===== src/rtl/fir_rc_dec.sv =====
// Receive-side RRC matched filter with DEC:1 decimation. One time-shared
// multiplier walks a frozen copy of the delay line once per output symbol.
module fir_rc_dec #(
    parameter int TAP_LEN = 41,
    parameter int DEC     = 10
) (
    input  logic                    clk,
    input  logic                    rst,
    input  logic                    din_valid,
    input  logic [15:0]             din,
    input  logic [TAP_LEN*16-1:0]   tap,
    output logic [15:0]             dout,
    output logic                    dout_valid,
    output logic                    busy,
    output logic                    overrun
);

    localparam int KW = (TAP_LEN > 1) ? $clog2(TAP_LEN) : 1;
    localparam int PW = (DEC > 1) ? $clog2(DEC) : 1;

    typedef enum logic [1:0] {S_IDLE, S_MAC, S_OUT} state_t;

    state_t             r_state;
    logic signed [15:0] r_sr [TAP_LEN];
    logic signed [15:0] r_fr [TAP_LEN];
    logic [PW-1:0]      r_ph;
    logic [KW-1:0]      r_k;
    logic signed [39:0] r_acc;
    logic [15:0]        r_dout;
    logic               r_dout_valid;
    logic               r_busy;
    logic               r_overrun;

    logic signed [15:0] w_sr_next [TAP_LEN];
    logic signed [15:0] w_tap [TAP_LEN];
    logic signed [31:0] w_prod;
    logic signed [39:0] w_acc_next;
    logic               w_trig;

    // Floor shift back to Q1.15 and clamp to the 16-bit output range.
    function automatic logic [15:0] sat16(input logic signed [39:0] a);
        logic signed [39:0] s;
        s = a >>> 15;
        if (s > 40'sd32767)
            sat16 = 16'h7FFF;
        else if (s < -40'sd32768)
            sat16 = 16'h8000;
        else
            sat16 = s[15:0];
    endfunction

    always_comb begin
        for (int i = 0; i < TAP_LEN; i++) begin
            w_tap[i] = tap[i*16 +: 16];
            w_sr_next[i] = (i == 0) ? $signed(din) : r_sr[(i > 0) ? i - 1 : 0];
        end
    end

    assign w_trig     = din_valid && (r_ph == PW'(DEC - 1));
    assign w_prod     = r_fr[r_k] * w_tap[r_k];
    assign w_acc_next = r_acc + {{8{w_prod[31]}}, w_prod};

    always_ff @(posedge clk) begin
        if (rst) begin
            r_state      <= S_IDLE;
            r_ph         <= '0;
            r_k          <= '0;
            r_acc        <= '0;
            r_dout       <= '0;
            r_dout_valid <= 1'b0;
            r_busy       <= 1'b0;
            r_overrun    <= 1'b0;
            for (int i = 0; i < TAP_LEN; i++) begin
                r_sr[i] <= '0;
                r_fr[i] <= '0;
            end
        end else begin
            r_dout_valid <= 1'b0;

            // Sample intake runs independently of the MAC engine.
            if (din_valid) begin
                r_sr <= w_sr_next;
                r_ph <= (r_ph == PW'(DEC - 1)) ? '0 : r_ph + 1'b1;
            end

            if (w_trig && r_state != S_IDLE)
                r_overrun <= 1'b1;

            case (r_state)
                S_IDLE: begin
                    if (w_trig) begin
                        r_fr    <= w_sr_next;
                        r_acc   <= '0;
                        r_k     <= '0;
                        r_busy  <= 1'b1;
                        r_state <= S_MAC;
                    end
                end
                S_MAC: begin
                    r_acc <= w_acc_next;
                    // Last tap: publish the result straight from the final sum.
                    if (r_k == KW'(TAP_LEN - 1)) begin
                        r_dout       <= sat16(w_acc_next);
                        r_dout_valid <= 1'b1;
                        r_state      <= S_OUT;
                    end else begin
                        r_k <= r_k + 1'b1;
                    end
                end
                S_OUT: begin
                    r_busy  <= 1'b0;
                    r_state <= S_IDLE;
                end
                default: r_state <= S_IDLE;
            endcase
        end
    end

    assign dout       = r_dout;
    assign dout_valid = r_dout_valid;
    assign busy       = r_busy;
    assign overrun    = r_overrun;

endmodule


===== config.mk =====
export PLATFORM = asap7
export DESIGN_NAME = fir_rc_dec
export DESIGN_NICKNAME = d
export VERILOG_FILES = /design/src/rtl/fir_rc_dec.sv
export SDC_FILE = /design/constraint.sdc
export NUM_CORES = 2
export LEC_CHECK = 0
export BUFFER_PORTS_ARGS = -buffer_cell BUFx2_ASAP7_75t_R
export CORE_UTILIZATION = 25
export CORNER = BC
export DETAILED_ROUTE_END_ITERATION = 7
export MAX_ROUTING_LAYER = M5
export SLEW_MARGIN = 25
export SYNTH_ARGS = -nofsm -noshare
export SYNTH_HDL_FRONTEND = slang
export SYNTH_SLANG_ARGS = --single-unit

===== constraint.sdc =====
# times in ps, capacitances in fF
create_clock -name clk -period 1540 [get_ports clk]
set_input_delay 231 -clock clk [delete_from_list [all_inputs] [get_ports clk]]
set_output_delay 231 -clock clk [all_outputs]
set_load 10 [all_outputs]

**Word-level counts from Yosys, hierarchy flattened**

Index checks and enable logic that the tools add are counted.

- Logic and storage cells: 138
- Register bits after elaboration: 1,367
- Output and inout bits: 19

- Multiplexer cells: 20
- Add/subtract/negate cells: 3
- Multiply operators: 1
- $lt $le $gt $ge: 3
- Reductions and logical operators: 13
- Eq/ne operators: 7
- Bitwise operators: 2

Operators with widths:

| cell | count |
|---|---|
| binary-select mux 16 bit (select 6 bit) | 2 |
| 2-to-1 mux 16 bit | 6 |
| one-hot mux 40 bit (2 select lines) | 1 |
| adder 40 bit | 1 |
| 2-to-1 mux 40 bit | 1 |
| multiplier 16 x 16 -> 32 bit | 1 |
| > comparator 25 x 16 -> 1 bit, second input constant | 1 |
| less-than comparator 25 x 16 -> 1 bit, second input constant | 1 |
| 2-to-1 mux 6 bit | 2 |
| one-hot mux 6 bit (2 select lines) | 1 |
| AND reduction 2 bit | 5 |
| >= comparator 7 bit, second input constant | 1 |
| inverter 6 -> 7 bit | 1 |
| adder 6 x 1 -> 6 bit, second input constant | 1 |
| equality test 6 bit, second input constant | 1 |
| inequality test 2 bit, second input constant | 3 |
| nonzero test 2 bit | 3 |
| adder 4 x 1 -> 4 bit, second input constant | 1 |
| equality test 4 bit, second input constant | 1 |
| 2-to-1 mux 2 bit | 2 |
| 2-to-1 mux 4 bit | 1 |
| one-hot mux 2 bit (2 select lines) | 1 |
| AND reduction 3 bit | 1 |
| equality test 2 x 1 -> 1 bit, second input constant | 1 |
| other kinds (7) | 9 |

**Logic depth before layout (Yosys ltp)**

- Depth in word-level cells: 9
- Depth in mapped cells: 59

**Worst setup path before layout**

Ideal clock, no wire load.

- Kind: register to register
- Start: register r_k[1]
- End: register r_dout[13] (netlist: dout[13])
- Library setup time: 10.1 ps
- Clock period less this slack: 1,348.0 ps
- Arrival time: 1,337.9 ps
- Stages on the path, launching flop included: 55
- Setup slack: 192.0 ps
- Buffers on the path: 14
- Data required time: 1,529.9 ps
- Path through: DFFHQNx1 BUFx3 BUFx3 BUFx3 BUFx2 BUFx2 BUFx2 BUFx2 BUFx2 BUFx2 BUFx2 BUFx2 BUFx2 OA211x2 OA21x2 AO21x1 AO21x1 AO21x1 [19 not listed] OA22x2 OR3x1 AO221x1 MAJx2 MAJx2 MAJx2 MAJx2 XNOR2x2 MAJx2 NAND2x1 AOI211x1 OA21x2 AO32x1 XOR2x2 OA31x2 BUFx6f NOR2x1 OA211x2

- Cells in the longest elaborated chain, start to end: 9
- Elaborated cells between the ends (all ways): 15
- Classes of those cells: add/sub (1); mul (1); order compare (2); eq/ne (1); mux (8); bitwise (1); reduce/logical (1)

Ends and longest elaborated chain:

| what | RTL line | source |
|---|---|---|
| from (decl) | 27 | `logic [KW-1:0] r_k;` |
| from (signal assigned) | 107 | `r_k <= r_k + 1'b1;` |
| inverter 6 -> 7 bit (implied by the code) | 60 | `assign w_prod = r_fr[r_k] * w_tap[r_k];` |
| binary-select mux 16 bit (select 6 bit) | 60 |  |
| 2-to-1 mux 16 bit (implied by the code) (2 in a row) | 60 |  |
| multiplier 16 x 16 -> 32 bit | 60 |  |
| adder 40 bit | 61 | `assign w_acc_next = r_acc + {{8{w_prod[31]}}, w_prod};` |
| less-than comparator 25 x 16 -> 1 bit | 46 | `else if (s < -40'sd32768)` |
| 2-to-1 mux 16 bit | 46 |  |
| 2-to-1 mux 16 bit | 44 | `if (s > 40'sd32767)` |
| to (signal assigned) | 103 | `r_dout <= sat16(w_acc_next);` |
| to (decl) | 29 | `logic [15:0] r_dout;` |

Several ways; a longest one is shown, not always the timed one. The select of a mux whose other input is x is not followed.
A chain may end at the register's enable or synchronous reset.

**Final worst setup path**

- Start: register r_k[0]
- End: register r_dout[6] (netlist: dout[6])

Same word-level chain as after synthesis.

==> metrics.md <==
| Metric | Value |
|---|---|
| Status | `finished, final reports clean` |
| RSZ-0062 raised after global routing | `no` |
| Simple logic cell fraction of the synthesized area | `21.96%` |
| Xor/xnor share of the synthesized area | `2.897%` |
| Rel. slew slack | `5.104%` |
| Via count | `81802` |
| Design Area, Final | `0.001232 sq mm` |
| Net load switching power | `0.0006985 W` |
| Nets | `10549` |
| Cell count after synthesis | `9536` |
| Share of post-route cells with drive strength above 1 | `38.32%` |
| Initial Utilization | `25.13%` |
| M2 WL | `11670 um` |
| Largest family of logic cells by synthesized area | `compound AO/OA/AOI/OAI gates` |
| Footprint of the multi-input gates | `637.4 sq um` |
| CP required | `1615 ps` |
| Min-Delay Path Class | `reg -> reg` |
| Synth Flop Type | `DFFHQNx1` |
| CTS tree | `built` |
| Area share of fa/ha/maj cells after synthesis | `4.806%` |
| ANT cells | `0` |
| TNS Setup | `0 ps` |
| Post-synthesis cell type count | `53` |
| Gpl congestion | `0.6205` |
| DR DRC count | `0` |
| Worst-case clock skew | `12.18 ps` |
| P_leak | `865.6 nW` |
| Sink Count | `1367` |
| Clock root cell | `BUFx16f` |
| DR WL M4 | `2566 um` |
| Placed Area | `0.001185 sq mm` |
| Data arrival time of the critical path | `1508 ps` |
| Die Wd | `70.08 um` |
| Max IR drop VDD | `1277 uV` |
| Pre-CTS setup slack | `84.96 ps` |
| Vias/cell | `7.822` |
| Sequential share of the synthesized area | `34.40%` |
| Power share of the combinational group | `9.4%` |
| Power density over the cells | `2441 mW/mm^2` |
| Total CTS buffers | `75` |
| Die height | `70.08 um` |
| Die area | `0.004912 sq mm` |
| Worst-path clk slew | `16 ps` |
| Total gr overflow | `0` |
| WL/cell | `2.795 um` |
| Drt pass-1 iters | `4` |
| Sequential power share | `46.9%` |
| Register area | `398.7 sq um` |
| Number of H-tree levels | `3` |
| Critical-path top delay cell | `FAx1` |
| Maxcap violations | `0` |
| Layout Cells excl Fill | `10458` |
| Clk Latency, worst-skew pair | `87 ps` |
| Register bit total from synthesis | `1367` |
| Fillers | `20068` |
| All-Layer GR Usage | `8.914%` |
| Clk pwr share | `43.7%` |
| Largest net degree at the start of global routing | `204` |
| Routed wire length | `29230 um` |
| Top Ports | `694` |
| I/O Buffers | `693` |
| Setup WS post-layout | `106.8 ps` |
| DRT iter0 DRCs | `2620` |
| Post-route clock period utilization | `93.07%` |
| Core ar. | `0.004611 sq mm` |
| First-pass GRT wire length | `42340 um` |
| CTS Hold Bufs | `0` |
| Synth warn | `1` |
| Switching Fraction | `23.22%` |
| Critical path class | `reg -> reg` |
| Post-Syn Area | `0.001159 sq mm` |
| Final ANT Viol Nets | `0` |
| Setup violators final | `0` |
| Fmax | `0.6977 GHz` |
| CP max stage delay | `89 ps` |
| Worst-path fanout max | `78` |
| Core Util, Final | `26.72%` |
| Compound-Gate Fraction of Synth Area | `25.33%` |
| DR top layer | `M5` |
| Count of standard-cell rows | `251` |
| Internal power | `0.002308 W` |
| Area growth syn-to-layout | `6.315%` |
| Max-slew violations | `0` |
| DP HPWL | `20170 um` |
| Vias in the first global route | `71264` |
| Post-placement cell count | `10310` |
| Syn_nets | `10444` |
| Min Tclk post-route | `1433 ps` |
| R2R depth | `44` |
| M3 WL | `14050 um` |
| Mean Syn Cell Area | `0.1215 sq um` |
| Crit start category | `register` |
| Post-CTS Resized | `0` |
| Final Hold Viols | `0` |
| Post-CTS Repair Setup Buffers | `0` |
| Worst-margin pin slew | `303.7 ps` |
| Post-synth ARST share | `0%` |
| Hold Path Stages | `1` |
| Longest Clk Path Bufs | `3` |
| Worst Setup End Kind | `register` |
## Yosys cell counts, types with 4 or more instances
cell	instances	area [sq um]
BUFx6f	12	1.750
OA211x2	1837	214.3
AO221x1	13	1.895
FAx1	233	47.56
OR2x2	88	7.698
AND4x1	22	2.245
AO31x2	7	1.633
AOI211x1	15	2.624
OA221x2	4	0.9331
XNOR2x2	138	22.13
OR3x1	248	21.70
NAND2x1	1936	169.4
AO222x2	12	2.100
AO32x1	28	3.266
XNOR2x1	4	0.6998
NOR2x1	92	8.048
BUFx3	41	3.587
AO211x2	8	1.866
OA33x2	5	0.7290
OAI22x1	33	4.811
OAI21x1	66	7.698
OA21x2	131	13.37
INVx1	1423	62.24
MAJx2	62	8.136
OA31x2	10	2.187
AO21x1	318	27.82
AND3x1	110	9.623
AOI22x1	4	0.5832
XOR2x2	67	10.75
OR5x1	4	0.4666
AO22x1	7	0.9185
OR4x1	21	2.143
AND2x2	352	30.79
OA22x2	6	0.8748
AOI21x1	43	5.016
BUFx4f	4	0.4666
DFFHQNx1	1367	398.6
BUFx2	737	53.73
## placed cells by master, fill, tap and decap left out, drive strengths merged, types with 7 or more instances in the layout
master,instances
AO31,7
CKINVDC,7
BUF,943
INV,1442
OR4,21
OA31,10
AND3,110
MAJ,62
FA,233
OR2,88
AO21,319
OAI21,66
OAI22,33
XOR2,67
AOI211,15
AO221,13
OR3,248
DFFHQN,1367
OA21,131
NOR2,93
XNOR2,142
AO211,8
AOI21,43
AND4,22
AND2,354
AO22,7
AO222,12
NAND2,1936
AO32,28
OA211,1837
## stage by stage
step	hold WS (ps)	power (W)
6_report	39.68	0.003008
5_1_grt	41.15	0.003072
4_1_cts	39.82	0.003021
3_5_place_dp	39.53	0.001736
3_3_place_gp	38.37	0.001735
2_1_floorplan	35.34	0.001670
## power by group through the flow
stage	logic (W)	clock network, W	registers [W]
final	0.000284	0.00131	0.00141
after CTS	0.000282	0.00133	0.00141
after detailed placement	0.000280	0	0.00146
after floorplan	0.000217	0	0.00145
after global placement	0.000280	0	0.00146
after global routing	0.000297	0.00136	0.00141
## final timing paths
path / startpoint / endpoint / slack, ps
worst max register to register: r_k[0] / dout[6] / 107
worst min register to register: overrun / overrun / 40
worst min-delay path: overrun / overrun / 40
worst max-delay path: r_k[0] / dout[6] / 107
## cell families (layout without fill, tap and decap cells)
family,count (synthesis),in the layout
DFF,1367,1367
buffers and inverters,2225,2392
xor gates and xnor gates,209,209
adders and majority gates,295,295
AOI/OAI and AO/OA,2553,2553
and+or+nand+nor,2887,2887
## layer usage
layer / GRT usage [%] / vias up
M5: 1.401 / 0
M4: 1.614 / 660
M3: 13.83 / 3909
M6: - / 0
M2: 16.47 / 45873
M1: - / 31360
M7: - / -
## registers in the layout (all words and copies together), names as in the netlist
| signal | count |
|---|---|
| overrun | 1 |
| dout | 16 |
| r_sr | 640 |
| busy | 1 |
| r_k | 6 |
| dout_valid | 1 |
| r_fr | 656 |
| r_acc | 40 |
| r_state | 2 |
| r_ph | 4 |
## layout make-up
cell class,count,area share (%)
repair buffers,826,5.408
clock inverters,22,0.3953
clock buffers,117,3.225
multi-input cells,5944,51.73
flip-flops and latches,1367,32.36
inverters,1427,5.090
well taps,755,1.787
## worst max-delay path, delay by kind of cell (launching register included)
family	cells	cell delay [ps]
AOI/OAI and AO/OA	18	482
adders and majority gates	11	377
xor gates and xnor gates	2	56
DFF	1	88
buffers and inverters	7	159
and+or+nand+nor	6	147
Power figures use the tool's default switching activity.
